[src/rtl/div_pkg.sv]
// Shared types and constants for the divide issue controller.
package div_pkg;

    localparam int unsigned XLEN = 32;

    localparam logic [2:0] F3_DIV  = 3'b100;
    localparam logic [2:0] F3_DIVU = 3'b101;
    localparam logic [2:0] F3_REM  = 3'b110;
    localparam logic [2:0] F3_REMU = 3'b111;

    localparam logic [XLEN-1:0] INT_MIN = {1'b1, {(XLEN-1){1'b0}}};
    localparam logic [XLEN-1:0] ALL_ONES = {XLEN{1'b1}};

    typedef enum logic [2:0] {
        IDLE,
        ISSUE,
        WAIT,
        DONE,
        DRAIN
    } div_state_t;

    // Per-instruction context captured at issue, used for post-correction.
    typedef struct packed {
        logic signed_op;
        logic rem_op;
        logic neg_q;
        logic neg_r;
    } div_ctx_t;

    // Two's-complement magnitude; INT_MIN maps to itself, which is correct as unsigned.
    function automatic logic [XLEN-1:0] abs_val(input logic [XLEN-1:0] x, input logic is_signed);
        return (is_signed && x[XLEN-1]) ? (~x + 1'b1) : x;
    endfunction

endpackage

[src/rtl/div_issue_ctrl_if.sv]
// AXI-stream channels between the issue controller and the unsigned divider core.
interface div_issue_ctrl_if import div_pkg::*; ();

    logic                dividend_tvalid;
    logic [XLEN-1:0]     dividend_tdata;
    logic                dividend_tready;
    logic                divisor_tvalid;
    logic [XLEN-1:0]     divisor_tdata;
    logic                divisor_tready;
    logic                dout_tvalid;
    logic [2*XLEN-1:0]   dout_tdata;

    modport master (
        output dividend_tvalid, dividend_tdata,
        input  dividend_tready,
        output divisor_tvalid, divisor_tdata,
        input  divisor_tready,
        input  dout_tvalid, dout_tdata
    );

    modport slave (
        input  dividend_tvalid, dividend_tdata,
        output dividend_tready,
        input  divisor_tvalid, divisor_tdata,
        output divisor_tready,
        output dout_tvalid, dout_tdata
    );

endinterface

[src/rtl/div_sign_fix.sv]
// Applies sign post-correction to the unsigned core result and selects quotient or remainder.
module div_sign_fix import div_pkg::*; (
    input  logic [2*XLEN-1:0] dout,
    input  div_ctx_t          ctx,
    output logic [XLEN-1:0]   result_c
);

    logic [XLEN-1:0] q;
    logic [XLEN-1:0] r;
    logic [XLEN-1:0] q_fix;
    logic [XLEN-1:0] r_fix;

    // Negate quotient/remainder when the signed operands call for it.
    always_comb begin
        q        = dout[2*XLEN-1:XLEN];
        r        = dout[XLEN-1:0];
        q_fix    = (ctx.signed_op && ctx.neg_q) ? (~q + 1'b1) : q;
        r_fix    = (ctx.signed_op && ctx.neg_r) ? (~r + 1'b1) : r;
        result_c = ctx.rem_op ? r_fix : q_fix;
    end

endmodule

[src/rtl/div_issue_ctrl.sv]
// Issues DIV/DIVU/REM/REMU from EX onto a shared unsigned divider core, owns the EX stall.
module div_issue_ctrl import div_pkg::*; (
    input  logic            clk,
    input  logic            reset_n,
    input  logic            req_valid,
    input  logic [2:0]      funct3,
    input  logic [XLEN-1:0] rs1_val,
    input  logic [XLEN-1:0] rs2_val,
    input  logic            flush,
    output logic            stall,
    output logic [XLEN-1:0] result,
    output logic            result_valid,
    div_issue_ctrl_if.master core
);

    div_state_t      state_q, state_d;
    div_ctx_t        ctx_q, ctx_d;
    logic [XLEN-1:0] result_q, result_d;
    logic            dvd_tvalid_q, dvd_tvalid_d;
    logic            dvs_tvalid_q, dvs_tvalid_d;
    logic [XLEN-1:0] dvd_tdata_q, dvd_tdata_d;
    logic [XLEN-1:0] dvs_tdata_q, dvs_tdata_d;
    logic            kill_q, kill_d;

    logic            req_div;
    div_ctx_t        req_ctx;
    logic            dvd_ok;
    logic            dvs_ok;
    logic [XLEN-1:0] fix_result;

    div_sign_fix u_sign_fix (
        .dout     (core.dout_tdata),
        .ctx      (ctx_q),
        .result_c (fix_result)
    );

    // State and datapath registers.
    always_ff @(posedge clk or negedge reset_n) begin
        if (!reset_n) begin
            state_q      <= IDLE;
            ctx_q        <= '0;
            result_q     <= '0;
            dvd_tvalid_q <= 1'b0;
            dvs_tvalid_q <= 1'b0;
            dvd_tdata_q  <= '0;
            dvs_tdata_q  <= '0;
            kill_q       <= 1'b0;
        end else begin
            state_q      <= state_d;
            ctx_q        <= ctx_d;
            result_q     <= result_d;
            dvd_tvalid_q <= dvd_tvalid_d;
            dvs_tvalid_q <= dvs_tvalid_d;
            dvd_tdata_q  <= dvd_tdata_d;
            dvs_tdata_q  <= dvs_tdata_d;
            kill_q       <= kill_d;
        end
    end

    // Next-state, handshake and result selection.
    always_comb begin
        state_d      = state_q;
        ctx_d        = ctx_q;
        result_d     = result_q;
        dvd_tvalid_d = dvd_tvalid_q;
        dvs_tvalid_d = dvs_tvalid_q;
        dvd_tdata_d  = dvd_tdata_q;
        dvs_tdata_d  = dvs_tdata_q;
        kill_d       = kill_q;

        // Non-divide M-ext encodings are never ours.
        req_div           = req_valid && funct3[2];
        req_ctx.signed_op = !funct3[0];
        req_ctx.rem_op    = funct3[1];
        req_ctx.neg_q     = !funct3[0] && (rs1_val[XLEN-1] ^ rs2_val[XLEN-1]);
        req_ctx.neg_r     = !funct3[0] && rs1_val[XLEN-1];

        // A channel counts as accepted once its tvalid has dropped or it handshakes now.
        dvd_ok = !dvd_tvalid_q || core.dividend_tready;
        dvs_ok = !dvs_tvalid_q || core.divisor_tready;

        unique case (state_q)
            IDLE: begin
                if (req_div && !flush) begin
                    ctx_d  = req_ctx;
                    kill_d = 1'b0;
                    if (rs2_val == '0) begin
                        result_d = req_ctx.rem_op ? rs1_val : ALL_ONES;
                        state_d  = DONE;
                    end else if (req_ctx.signed_op && rs1_val == INT_MIN && rs2_val == ALL_ONES) begin
                        result_d = req_ctx.rem_op ? '0 : INT_MIN;
                        state_d  = DONE;
                    end else begin
                        dvd_tdata_d  = abs_val(rs1_val, req_ctx.signed_op);
                        dvs_tdata_d  = abs_val(rs2_val, req_ctx.signed_op);
                        dvd_tvalid_d = 1'b1;
                        dvs_tvalid_d = 1'b1;
                        state_d      = ISSUE;
                    end
                end
            end
            ISSUE: begin
                // tvalid is never withdrawn; a flush is remembered and drained later.
                if (flush) begin
                    kill_d = 1'b1;
                end
                if (dvd_tvalid_q && core.dividend_tready) begin
                    dvd_tvalid_d = 1'b0;
                end
                if (dvs_tvalid_q && core.divisor_tready) begin
                    dvs_tvalid_d = 1'b0;
                end
                if (dvd_ok && dvs_ok) begin
                    state_d = (kill_q || flush) ? DRAIN : WAIT;
                end
            end
            WAIT: begin
                if (flush) begin
                    // Output arriving in the flush cycle is already the one to discard.
                    state_d = core.dout_tvalid ? IDLE : DRAIN;
                end else if (core.dout_tvalid) begin
                    result_d = fix_result;
                    state_d  = DONE;
                end
            end
            DONE: begin
                state_d = IDLE;
            end
            DRAIN: begin
                if (core.dout_tvalid) begin
                    state_d = IDLE;
                end
            end
            default: begin
                state_d = IDLE;
            end
        endcase
    end

    assign stall = reset_n && !flush &&
                   ((state_q == IDLE && req_div) || state_q == ISSUE ||
                    state_q == WAIT || (state_q == DRAIN && req_div));

    assign result_valid         = (state_q == DONE) && !flush;
    assign result               = result_q;
    assign core.dividend_tvalid = dvd_tvalid_q;
    assign core.dividend_tdata  = dvd_tdata_q;
    assign core.divisor_tvalid  = dvs_tvalid_q;
    assign core.divisor_tdata   = dvs_tdata_q;

endmodule

[src/flat_wrapper.sv]
// flat-port wrapper written by rule: the top's interface ports become plain ports
module div_issue_ctrl_flat import div_pkg::*;
  (clk, reset_n, req_valid, funct3, rs1_val, rs2_val, flush, stall, result, result_valid, core_dividend_tvalid, core_dividend_tdata, core_dividend_tready, core_divisor_tvalid, core_divisor_tdata, core_divisor_tready, core_dout_tvalid, core_dout_tdata);
  div_issue_ctrl_if core_i ();
  input  logic clk;
  input  logic reset_n;
  input  logic req_valid;
  input  logic [2:0] funct3;
  input  logic [XLEN-1:0] rs1_val;
  input  logic [XLEN-1:0] rs2_val;
  input  logic flush;
  output logic stall;
  output logic [XLEN-1:0] result;
  output logic result_valid;
  output wire logic [$bits(core_i.dividend_tvalid)-1:0] core_dividend_tvalid;
  output wire logic [$bits(core_i.dividend_tdata)-1:0] core_dividend_tdata;
  input wire logic [$bits(core_i.dividend_tready)-1:0] core_dividend_tready;
  output wire logic [$bits(core_i.divisor_tvalid)-1:0] core_divisor_tvalid;
  output wire logic [$bits(core_i.divisor_tdata)-1:0] core_divisor_tdata;
  input wire logic [$bits(core_i.divisor_tready)-1:0] core_divisor_tready;
  input wire logic [$bits(core_i.dout_tvalid)-1:0] core_dout_tvalid;
  input wire logic [$bits(core_i.dout_tdata)-1:0] core_dout_tdata;
  assign core_dividend_tvalid = core_i.dividend_tvalid;
  assign core_dividend_tdata = core_i.dividend_tdata;
  assign core_i.dividend_tready = core_dividend_tready;
  assign core_divisor_tvalid = core_i.divisor_tvalid;
  assign core_divisor_tdata = core_i.divisor_tdata;
  assign core_i.divisor_tready = core_divisor_tready;
  assign core_i.dout_tvalid = core_dout_tvalid;
  assign core_i.dout_tdata = core_dout_tdata;
  div_issue_ctrl u_core (.clk(clk), .reset_n(reset_n), .req_valid(req_valid), .funct3(funct3), .rs1_val(rs1_val), .rs2_val(rs2_val), .flush(flush), .stall(stall), .result(result), .result_valid(result_valid), .core(core_i));
endmodule
[config.mk]
export PLATFORM = ihp-sg13g2
export DESIGN_NAME = div_issue_ctrl_flat
export DESIGN_NICKNAME = d
export VERILOG_FILES = /design/src/rtl/div_pkg.sv /design/src/rtl/div_issue_ctrl_if.sv /design/src/rtl/div_sign_fix.sv /design/src/rtl/div_issue_ctrl.sv /design/src/flat_wrapper.sv
export SDC_FILE = /design/constraint.sdc
export NUM_CORES = 1
export LEC_CHECK = 0
export ABC_AREA = 1
export BUFFER_PORTS_ARGS = -buffer_cell sg13g2_buf_4
export CORE_UTILIZATION = 50
export CTS_CLUSTER_SIZE = 8
export DETAILED_ROUTE_END_ITERATION = 10
export PLACE_DENSITY = 0.87
export SETUP_SLACK_MARGIN = 0.05
export SYNTH_ARGS = -nofsm -noshare
export SYNTH_HDL_FRONTEND = slang
export SYNTH_SLANG_ARGS = --single-unit
[constraint.sdc]
create_clock -name clk -period 2.3 [get_ports clk]
set_clock_uncertainty 0.1 [all_clocks]
set_input_delay 0.46 -clock clk [delete_from_list [all_inputs] [get_ports clk]]
set_output_delay 0.46 -clock clk [all_outputs]
set_load 0.005 [all_outputs]
# Word level (Yosys, flattened, before mapping)

Cells that the tools add are included.

Equality and inequality tests: 18
Reduce and logical (&&, ||, !) cells: 38
Shift operators: 0
Multipliers: 0
$lt $le $gt $ge: 0
Mux-type cells: 33
Div/mod/pow operators: 0
$add $sub $neg: 4
Bitwise logic cells: 7

Operator list:

| cell                                                  | count |
|---|---|
| two-way mux 32 bit                                    | 12 |
| adder 32 x 1 -> 32 bit, second input constant         | 4 |
| inverter 32 bit                                       | 4 |
| equality test 32 bit, second input constant           | 2 |
| one-hot mux 32 bit (2 select lines)                   | 1 |
| zero test 32 bit                                      | 1 |
| two-way mux 3 bit                                     | 8 |
| logical AND 1 bit                                     | 17 |
| AND reduction 5 bit                                   | 3 |
| inequality test 2 bit, second input constant          | 6 |
| one-hot mux 3 bit (4 select lines)                    | 1 |
| inequality test 2 x 1 -> 1 bit, second input constant | 4 |
| AND reduction 4 bit                                   | 2 |
| two-way mux 1 bit                                     | 7 |
| equality test 3 x 2 -> 1 bit, second input constant   | 2 |
| logical OR 1 bit                                      | 6 |
| one-hot mux 1 bit (2 select lines)                    | 3 |
| zero test 1 bit                                       | 4 |
| nonzero test 2 bit                                    | 2 |
| equality test 3 x 1 -> 1 bit, second input constant   | 1 |
| equality test 3 bit, second input constant            | 1 |
| zero test 3 bit                                       | 1 |
| inequality test 3 x 1 -> 1 bit, second input constant | 1 |
| inequality test 3 bit, second input constant          | 1 |
| 5 further kinds                                       | 6 |

Bits in registers: 106
Memory bits (read-only): 0
Output and inout bits: 100
Bits in latches: 0
RAM bits: 0
Bits of input ports: 138
Memories: 0
Word-level logic and storage cells: 111

# Depth between registers and ports, before layout

Gate-level depths: netlist of the first run.

Word-level depth: 7
Gate-level depth with buffers: 17
Gate-level depth less buffers: 17

# By module

From an unflattened synthesis of the first run, not the netlist that was laid out.

Cells, all modules: 1191
Area total of the unflattened synthesis: 14887.0 um^2

Modules (own cells, without submodules):

| module         | area an instance (um^2) | cells each | seq. area each (um^2) | instances |
|---|---|---|---|---|
| div_issue_ctrl | 11887.8                 | 846        | 5192.8                | 1 |
| div_sign_fix   | 2999.1                  | 345        | 0.0                   | 1 |

# Worst setup path after synthesis of the first run

OpenSTA, ideal clock, no wires.

Kind: input to register
Start point: input port rs2_val[4]
End point: register u_core.result_q[10] (netlist: u_core.result[10])
Data required time: 2.074 ns
Arrival: 2.174 ns
Path slack: -0.100 ns
Buffers on the path: 3
Stages on the path: 16
Library setup time: 0.126 ns
Cells stage by stage: inv_1 > nand4_1 > nor3_2 > nand4_1 > nor3_2 > nand4_1 > buf_2 > nor3_2 > nand3_1 > nor3_2 > nand2_1 > buf_2 > buf_2 > o21ai_1 > nand2_1 > o21ai_1

Word-level cells in the longest chain between the ends: 4
Elaborated cells between the ends (all ways): 8
Those cells by class: eq/ne: 2; mux: 3; reduce/logical: 3

Ends and longest elaborated chain:

| element                                                                              | RTL line                                   | RTL |
|---|---|---|
| start, declared                                                                      | flat_wrapper.sv:10                         | `input logic [XLEN-1:0] rs2_val;` |
| equality test 32 bit or zero test 32 bit (tied branches)                             | div_issue_ctrl.sv:90, div_issue_ctrl.sv:87 |  |
| logical AND 1 bit or two-way mux 32 bit (tied branches)                              | div_issue_ctrl.sv:90, div_issue_ctrl.sv:87 |  |
| inequality test 3 x 1 -> 1 bit (no line) or two-way mux 32 bit (tied branches)       | --                                         |  |
| AND reduction 5 bit (no line) or one-hot mux 32 bit (2 select lines) (tied branches) | --                                         |  |
| end signal, assigned                                                                 | div_issue_ctrl.sv:51                       | `result_q <= result_d;` |
| end, declared                                                                        | div_issue_ctrl.sv:18                       | `logic [XLEN-1:0] result_q, result_d;` |

Parallel ways exist; a longest one is shown, timed or not. The select of a mux whose other input is x is not followed.
A chain may end at the register's enable or synchronous reset.

# Worst setup path in the final report of the first run

Start point: input port rs2_val[1]
End point: register u_core.result_q[25] (netlist: u_core.result[25])

The elaborated chain is that of the path after synthesis.

==> results_dict.tcl, run 1 <==
set metrics [dict create \
    status "finished with violations" \
    violations "max-fanout violations, negative setup slack" \
    netlist_area_mm2 0.0140 \
    syn_area_per_cell_um2 12.4 \
    rsz0062_at_grt "true" \
    fanout_violations 1 \
    seq_area_mm2 0.00519 \
    taps 0 \
    p_per_area_mw_per_mm2 474 \
    worst_pin_slew_ns 0.419 \
    p_leak_uw 0.587 \
    period_needed_ns 2.69 \
    wl_mm 49.3 \
    clock-sinks 106 \
    h-tree-depth 4 \
    placed_area_mm2 0.0184 \
    grtUsagemetal3_pct 18.9 \
    synthCells 1126 \
    avgRoutedWirePerCell_um 31.3 \
    drc 0 \
    ctsHoldBuffers 0 \
    criticalPathCategory "input port to flip-flop" \
    routabilityCongestion 0.570 \
    tritoncts "done" \
    rows 43 \
    relSlewSlack_pct 83.3 \
    crit_path_start "rs2_val[1]" \
    grt_start_max_net_pins 17 \
    cts-root-buf "buf_8" \
    grt_pass1_wl_mm 64.2 \
    die-area_mm2 0.0410 \
    final_cells 1577 \
    timing.final.crit_share_pct 117 \
    endpoint_kind "flip-flop" \
    use_metal2_pct 35.7 \
    grtUsagemetal4_pct 1.77 \
    die_w_um 202 \
    drt_first_pass_iters 5 \
    num_vias 10300 \
    worstPathRequired_ns 2.38 \
    crit_arrival_ns 2.77 \
    syn_to_final_growth_pct 54.9 \
    dp.cells 1479 \
    track_usage_pct 13.6 \
    min_path_type "flip-flop to flip-flop" \
    finish.net_count 1711 \
    p_total_uw 10300 \
    top_level_ports 238 \
    grt_busiest_layer "Metal2" \
    antenna_found_initial 0 \
    drt_iter0_drc 1098 \
    max_freq_mhz 371 \
    nFillCells 989 \
    setup_slack_ns -0.392 \
    detailed_place_hpwl_mm 32.2 \
    syn-num-nets 1264 \
    cp-start-kind "input port" \
    layout_commonest_cell "buf_4" \
    diodes 0 \
    rrSetupSlack_ns 0.35 \
    r2r-end "u_core.result[26]" \
    ant_nets 0 \
    drv_cap 0 \
    yosysSeqAreaShare_pct 37.1 \
    clock_latency_ns 0.30 \
    grt_pass1_vias 8996 \
    synth_seq_cells 106 \
    final_util_pct 79.9 \
    portBuffers 237 \
    ys_warn_count 1 \
    place_ws_ns -0.462 \
    layout-drive-gt1-share_pct 30.6 \
    fp.coreArea_mm2 0.0272 \
    final-max-slew-violation-count 0 \
    rr_startpoint "u_core.state_q[1]" \
    synth_cell_types 29 \
    setup_viol 99 \
    finalHoldViolCount 0 \
    r2r_cells 15 \
    multi_input_comb_area_mm2 0.00807 \
    worstPathMaxFanout 7 \
    cp-endpoint "u_core.result[25]" \
    fp.dieH_um 202 \
    start_util_pct 51.6 \
    avgViaCountPerCell 6.52 \
    ir_drop_v 0.00736 \
    postLayoutCellArea_mm2 0.0217 \
    cts_inserted_buffers 17 \
    grt-ovfl-total 0 \
    clockBufferDepth 2 \
    clk_pin_slew_worst_paths_ns 0.03 \
    final_cell_mix "buf_4 (235), buf_1 (172), inv_1 (140)" \
]
## cell families after synthesis
kind of cell	after synthesis	synth area share (%)
multiplexers	2	0.259
flip-flops	106	37.1
AO/OA/AOI/OAI	270	17.9
XOR/XNOR	74	7.67
buffers and inverters	193	9.35
AND/OR/NAND/NOR	481	27.8
## cells in the mapped netlist, drive strengths merged
cell type	n	area share, %
nand3b	6	0.54
nand3	61	4.0
dfrbpq	106	37
xor2	21	2.2
nor3	28	2.3
a22oi	4	0.31
or3	1	0.091
buf	52	3.8
nand2	169	8.8
mux2	2	0.26
nor2b	6	0.39
nor2	178	9.4
nand2b	10	0.65
nor4	4	0.31
a21oi	136	8.8
a221oi	1	0.10
xnor2	53	5.5
nand4	16	1.2
o21ai	117	7.6
a21o	12	1.1
and2	2	0.13
inv	141	5.5
## metal layers
| layer | wire length (um) | share of wire (%) |
|---|---|---|
| Metal2 | 23900 | 49 |
| Metal3 | 18600 | 38 |
| Metal4 | 6540 | 13 |
| Metal5 | 214 | 0.43 |
## what timing repair did
action                                  in CTS  in global routing
endpoints found under the hold margin        0                  0
resized for setup                           82                178
setup buffers                               49                 64
endpoints found under the setup margin      91                 99
pin swaps                                   27                 39
## where the power goes
group / switching (uW) / internal, uW
clock network: 575 / 1050
registers: 438 / 3580
logic: 2240 / 2400
## critical path, cell delays in order
cell and delay, ns:
buf_16 0.06, nor2_2 0.06, nand4_1 0.18, nor3_2 0.13, nand4_1 0.13, buf_2 0.12
nor3_2 0.12, nand4_1 0.23, nor3_2 0.19, nand3_1 0.18, buf_2 0.12, nor2_2 0.08
nand2_2 0.09, buf_1 0.08, buf_2 0.09, nand2_2 0.05, buf_8 0.10, o21ai_1 0.08
nor2_1 0.12, nand2_2 0.07, nand2_1 0.05
## final cells by class
type                       count  area share (%)
clock buffer                  17            3.45
clock inverter                 6           0.151
inverter                     141            3.66
multi-input combinational    827            37.2
sequential                   106            23.9
timing repair buffer         480            31.6
## state kept, by name (all words and copies together) (netlist names)
| signal | cells |
|---|---|
| u_core.core.divisor_tdata | 32 |
| u_core.core.dividend_tdata | 32 |
| u_core.core.divisor_tvalid | 1 |
| u_core.state_q | 3 |
| u_core.result | 32 |
| u_core.core.dividend_tvalid | 1 |
| u_core.kill_q | 1 |
| u_core.ctx_q | 4 |
## per-stage QoR
stage	hold slack, ns	TNS, ns
after floorplan	0.168	-8.29
after global placement	0.182	-23.69
after detailed placement	0.187	-30.53
after CTS	0.196	-0.0214
after global routing	0.210	-37.58
final	0.198	-27.63
## how the worst min path moves through the flow
stage / start / to / slack [ns] / cells past startpoint
CTS: u_core.result[21] / u_core.result[21] / 0.20 / 2
finish: u_core.result[31] / u_core.result[31] / 0.20 / 2
floorplan: u_core.kill_q / u_core.kill_q / 0.17 / 2
global placement: u_core.result[1] / u_core.result[1] / 0.18 / 2
detailed placement: u_core.result[29] / u_core.result[29] / 0.19 / 2
global route: u_core.core.dividend_tdata[7] / u_core.core.dividend_tdata[7] / 0.21 / 2
Note: power is estimated with default switching activity, not from simulation.
==> run 2, diff against run 1 <==
--- a/config.mk
+++ b/config.mk
@@ -6,11 +6,12 @@
 export NUM_CORES = 1
 export LEC_CHECK = 0
 export ABC_AREA = 1
-export BUFFER_PORTS_ARGS = -buffer_cell sg13g2_buf_4
-export CORE_UTILIZATION = 50
+export BUFFER_PORTS_ARGS = -buffer_cell sg13g2_buf_2
+export CAP_MARGIN = 20
+export CORE_UTILIZATION = 55
 export CTS_CLUSTER_SIZE = 8
 export DETAILED_ROUTE_END_ITERATION = 10
-export PLACE_DENSITY = 0.87
+export PLACE_DENSITY = 0.9
 export SETUP_SLACK_MARGIN = 0.05
 export SYNTH_ARGS = -nofsm -noshare
 export SYNTH_HDL_FRONTEND = slang
==> constraint.sdc (replaced) <==
create_clock -name clk -period 2.85 [get_ports clk]
set_clock_uncertainty 0.1 [all_clocks]
set_input_delay 0.57 -clock clk [delete_from_list [all_inputs] [get_ports clk]]
set_output_delay 0.57 -clock clk [all_outputs]
set_load 0.005 [all_outputs]
==> results_dict.tcl, run 2 (synthesis results as in run 1) <==
set metrics [dict create \
    worstPathRequired_ns 2.91 \
    cts_inserted_buffers 17 \
    h-tree-depth 4 \
    worstPathMaxFanout 8 \
    fp.coreArea_mm2 0.0246 \
    final_cell_mix "buf_2 (243), nor2_1 (172), nand2_1 (168)" \
    fanout_violations 1 \
    drv_cap 0 \
    min_path_type "flip-flop to flip-flop" \
    num_vias 8734 \
    layout_commonest_cell "buf_2" \
    grt-ovfl-total 0 \
    setup_tns_ns 0 \
    track_usage_pct 12.8 \
    finish.net_count 1571 \
    max_freq_mhz 373 \
    detailed_place_hpwl_mm 30.8 \
    period_needed_ns 2.68 \
    whs_ns 0.197 \
    tritoncts "done" \
    fp.dieH_um 195 \
    cp-start-kind "input port" \
    multi_input_comb_area_mm2 0.00750 \
    start_util_pct 56.9 \
    clockBufferDepth 2 \
    drc 0 \
    die_w_um 195 \
    antenna_found_initial 0 \
    wl_mm 37.0 \
    clk_pin_slew_worst_paths_ns 0.03 \
    clock_latency_ns 0.30 \
    final-max-slew-violation-count 0 \
    cts-root-buf "buf_8" \
    nFillCells 1225 \
    diodes 0 \
    avgViaCountPerCell 6.08 \
    rows 41 \
    endpoint_kind "flip-flop" \
    portBuffers 237 \
    crit_arrival_ns 2.74 \
    drt_first_pass_iters 5 \
    routabilityCongestion 0.571 \
    p_leak_uw 0.571 \
    top_level_ports 238 \
    worst_pin_slew_ns 0.320 \
    grt_start_max_net_pins 17 \
    finalHoldViolCount 0 \
    ant_nets 0 \
    relSlewSlack_pct 87.2 \
    timing.final.crit_share_pct 94.2 \
    grt_pass1_vias 8370 \
    ir_drop_v 0.00669 \
    violations "max-fanout violations" \
    setup_viol 0 \
    placed_area_mm2 0.0164 \
    rsz0062_at_grt "false" \
    layout-drive-gt1-share_pct 19.4 \
    clock-sinks 106 \
    status "finished with violations" \
    grt_pass1_wl_mm 57.2 \
    criticalPathCategory "input port to flip-flop" \
    taps 0 \
    avgRoutedWirePerCell_um 25.8 \
    drt_iter0_drc 824 \
    p_per_area_mw_per_mm2 403 \
    seq_area_mm2 0.00519 \
    postLayoutCellArea_mm2 0.0172 \
    ctsHoldBuffers 0 \
    syn_to_final_growth_pct 22.6 \
    die-area_mm2 0.0379 \
]
## run 2: changes by cell type in the layout (fill, tap and decap cells not counted), sizes merged
cell  delta
buf    -140
## run 2: worst paths after layout
check / start / to / slack (ns) / cells past startpoint
min in group asynchronous: reset_n / u_core.core.dividend_tdata[1] / 0.44 / 1
hold reg to reg: u_core.kill_q / u_core.kill_q / 0.20 / 2
max in group asynchronous: reset_n / u_core.result[25] / 1.32 / 5
hold / removal: u_core.kill_q / u_core.kill_q / 0.20 / 2
setup reg to reg: u_core.state_q[2] / u_core.core.divisor_tdata[13] / 0.90 / 10
setup / recovery: rs1_val[0] / u_core.result[8] / 0.17 / 18
## run 2: power breakdown
part	switching, uW	internal, uW	total (uW)
Clock	435	846	1280
Combinational	1480	1020	2500
Sequential	250	2880	3130
## run 2: layout make-up
type / count / share of cell area [%]
clock buffer: 17 / 4.36
clock inverter: 6 / 0.190
inverter: 141 / 4.50
multi-input combinational: 827 / 43.7
sequential: 106 / 30.2
timing repair buffer: 340 / 17.0
## run 2: timing repair
item,4_1_cts,5_1_grt
endpoints found under the setup margin,0,1
setup buffers,0,1
resized for setup,0,1
## run 2: metal layers
metal   share of wire [%]  track usage [%]  wire length (um)
Metal2                 51             33.1             18900
Metal5                  0                0                 0
Metal3                 42             19.2             15500
Metal4                7.2            0.649              2660
## run 2: metrics by stage
step	util (%)	worst slack (ns)	std cells	total power, uW
after global routing	69.7	0.0516	1437	7320
after CTS	69.7	0.259	1436	6910
after detailed placement	66.5	-0.0358	1413	5600
after floorplan	-	0.340	1126	4570
after global placement	66.5	0.0704	1413	5500
final	69.7	0.167	1437	6920
## run 2: critical path: stages
cell and delay [ns]:
buf_2 0.08, nor2_2 0.08, nand4_1 0.16, nor3_2 0.13, nand3_1 0.17, nor3_2 0.13
nand3_1 0.16, nor3_2 0.13, nand3_1 0.17, nor3_2 0.13, nand3_1 0.14, nand3_1 0.12
nand2_2 0.09, inv_4 0.06, buf_2 0.09, buf_1 0.16, nand2_1 0.12, o21ai_1 0.07
==> run 3, diff against run 2 <==
--- a/config.mk
+++ b/config.mk
@@ -8,10 +8,10 @@
 export ABC_AREA = 1
 export BUFFER_PORTS_ARGS = -buffer_cell sg13g2_buf_2
 export CAP_MARGIN = 20
-export CORE_UTILIZATION = 55
+export CORE_UTILIZATION = 59
 export CTS_CLUSTER_SIZE = 8
 export DETAILED_ROUTE_END_ITERATION = 10
-export PLACE_DENSITY = 0.9
+export PLACE_DENSITY = 0.95
 export SETUP_SLACK_MARGIN = 0.05
 export SYNTH_ARGS = -nofsm -noshare
 export SYNTH_HDL_FRONTEND = slang
==> constraint.sdc (replaced) <==
create_clock -name clk -period 3.3 [get_ports clk]
set_clock_uncertainty 0.1 [all_clocks]
set_input_delay 0.66 -clock clk [delete_from_list [all_inputs] [get_ports clk]]
set_output_delay 0.66 -clock clk [all_outputs]
set_load 0.005 [all_outputs]
==> results_dict.tcl, run 3 (synthesis results as in run 1) <==
set metrics [dict create \
    status "finished with violations" \
    violations "max-fanout violations" \
    critPathBufInv 5 \
    taps 0 \
    period_needed_ns 2.95 \
    grt_pass1_vias 8110 \
    clk_pin_slew_worst_paths_ns 0.03 \
    crit_path_max_incr_delay_ns 0.24 \
    p_int_uw 4100 \
    setup_tns_ns 0 \
    p_total_uw 5950 \
    wl_metal4_mm 2.68 \
    drc 0 \
    h-tree-depth 4 \
    rows 40 \
    cts-root-buf "buf_8" \
    finalHoldViolCount 0 \
    p_seq_share_pct 45.4 \
    syn_to_final_growth_pct 22.0 \
    max_freq_mhz 339 \
    final_cells 1423 \
    dp.cells 1399 \
    top_level_ports 238 \
    cts_inserted_buffers 17 \
    grt-ovfl-total 0 \
    p_sw_share_pct 31.1 \
    relSlewSlack_pct 85.6 \
    p_per_area_mw_per_mm2 348 \
    hold_end "u_core.result[1]" \
    post_cts_resized 0 \
    cp_cell_sequence "buf_2 -> inv_1 -> nand4_1 -> nor3_2 -> nand4_1 -> nor3_2 -> nand4_1 -> nor3_2 -> nand3_1 -> nor2_1 -> nand2_1 -> nand3_1 -> nand2_2 -> inv_4 -> buf_1 -> buf_1 -> o21ai_1" \
    r2r-end "u_core.core.divisor_tdata[1]" \
    hold_path_depth 2 \
    avgRoutedWirePerCell_um 25.2 \
    cp_slowest_cell "nand4_1" \
    final_util_pct 73.6 \
    switchingPower_uw 1850 \
    crit_arrival_ns 3.03 \
    wl_mm 35.8 \
    multi_input_comb_area_mm2 0.00750 \
    rsz0062_at_grt "false" \
    worstPathMaxFanout 8 \
    grt_start_max_net_pins 17 \
    portBuffers 237 \
    placed_area_mm2 0.0163 \
    grt_pass1_wl_mm 54.7 \
    setup_viol 0 \
    p_comb_share_pct 36.0 \
    power_frac_clock_pct 18.6 \
    ir_drop_v 0.00650 \
    num_vias 8598 \
    cp-start-kind "input port" \
    worstPathRequired_ns 3.37 \
    detailed_place_hpwl_mm 29.7 \
    p_leak_uw 0.492 \
    criticalPathCategory "input port to flip-flop" \
    routabilityCongestion 0.550 \
    clock_latency_ns 0.29 \
    nFillCells 1111 \
    start_util_pct 60.3 \
    cpLargestDelayFamily "simple AND/OR/NAND/NOR gates" \
    wl_metal2_mm 18.3 \
    r2r_cells 10 \
    avgViaCountPerCell 6.04 \
    fp.dieH_um 189 \
    min_path_type "flip-flop to flip-flop" \
    clock-sinks 106 \
    hp-start "u_core.result[1]" \
    tritoncts "done" \
    fanout_violations 1 \
    final_cell_mix "buf_2 (238), nor2_1 (172), nand2_1 (168)" \
    finish.net_count 1557 \
    drv_cap 0 \
    final-max-slew-violation-count 0 \
    timing.final.crit_share_pct 89.4 \
    rrSetupSlack_ns 1.16 \
    die-area_mm2 0.0357 \
    track_usage_pct 13.2 \
    clockBufferDepth 2 \
    wl_metal3_mm 14.8 \
    drt_first_pass_iters 4 \
    die_w_um 189 \
    postLayoutCellArea_mm2 0.0171 \
    drt_iter0_drc 730 \
    worst_pin_slew_ns 0.361 \
    antenna_found_initial 0 \
    endpoint_kind "flip-flop" \
    fp.coreArea_mm2 0.0232 \
    layout-drive-gt1-share_pct 19.5 \
    diodes 0 \
    seq_area_mm2 0.00519 \
    rr_startpoint "u_core.state_q[2]" \
    ant_nets 0 \
    layout_commonest_cell "buf_2" \
]
[run 3: cell types whose count changed in the layout (fill, tap and decap cells not counted)]
cell / delta
buf_2: -5
buf_4: +3
buf_1: -12
[run 3: final cells by class]
cell class | count | share of cell area (%)
Multi-Input combinational cell | 827 | 43.9
Sequential cell | 106 | 30.4
Timing Repair Buffer | 326 | 16.6
Inverter | 141 | 4.52
Clock buffer | 17 | 4.39
Clock inverter | 6 | 0.191
[run 3: routing by layer]
| metal | GRT usage (%) | up-vias | part of all wire, % |
|---|---|---|---|
| Metal4 | 0.674 | 2 | 7.5 |
| Metal2 | 34.8 | 3861 | 51 |
| Metal1 | - | 4315 | - |
| Metal5 | 0 | - | 0.025 |
| Metal3 | 19.1 | 420 | 41 |
[run 3: what timing repair did]
action                                 CTS  global route
hold buffers                             0             0
setup buffers                            0             1
setup endpoints to repair                0            13
endpoints found under the hold margin    0             0
[run 3: power groups by stage]
stage                     clock network, uW  logic [uW]  registers, uW
final                                  1100        2140           2700
after floorplan                           0        1280           2660
after global placement                    0        2020           2700
after CTS                              1110        2130           2700
after detailed placement                  0        2110           2710
after global routing                   1160        2390           2740
[run 3: worst max path at each step]
stage                     startpoint                            end  slack (ns)  cells after the start
final                     rs2_val[4]               u_core.result[5]        0.35                     17
after global placement    rs1_val[0]   u_core.core.divisor_tdata[1]        0.19                     18
after CTS                 rs1_val[0]               u_core.result[5]        0.38                     17
after detailed placement  rs1_val[0]   u_core.core.divisor_tdata[1]        0.06                     18
after global routing      rs1_val[0]  u_core.core.divisor_tdata[29]        0.07                     18
after floorplan           rs2_val[4]              u_core.result[10]        0.70                     16
[run 3: stage by stage]
step	setup slack (ns)	hold slack, ns
floorplan	0.700	0.168
global placement	0.190	0.178
detailed placement	0.0592	0.180
CTS	0.383	0.190
global route	0.0683	0.208
finish	0.350	0.191
[run 3: worst register-to-register path, delay by kind of cell, from the launching register on]
family,cells,stage delay [ns]
flops,1,0.21
simple gates,5,1.00
buf+inv,4,0.64
compound gates,1,0.06
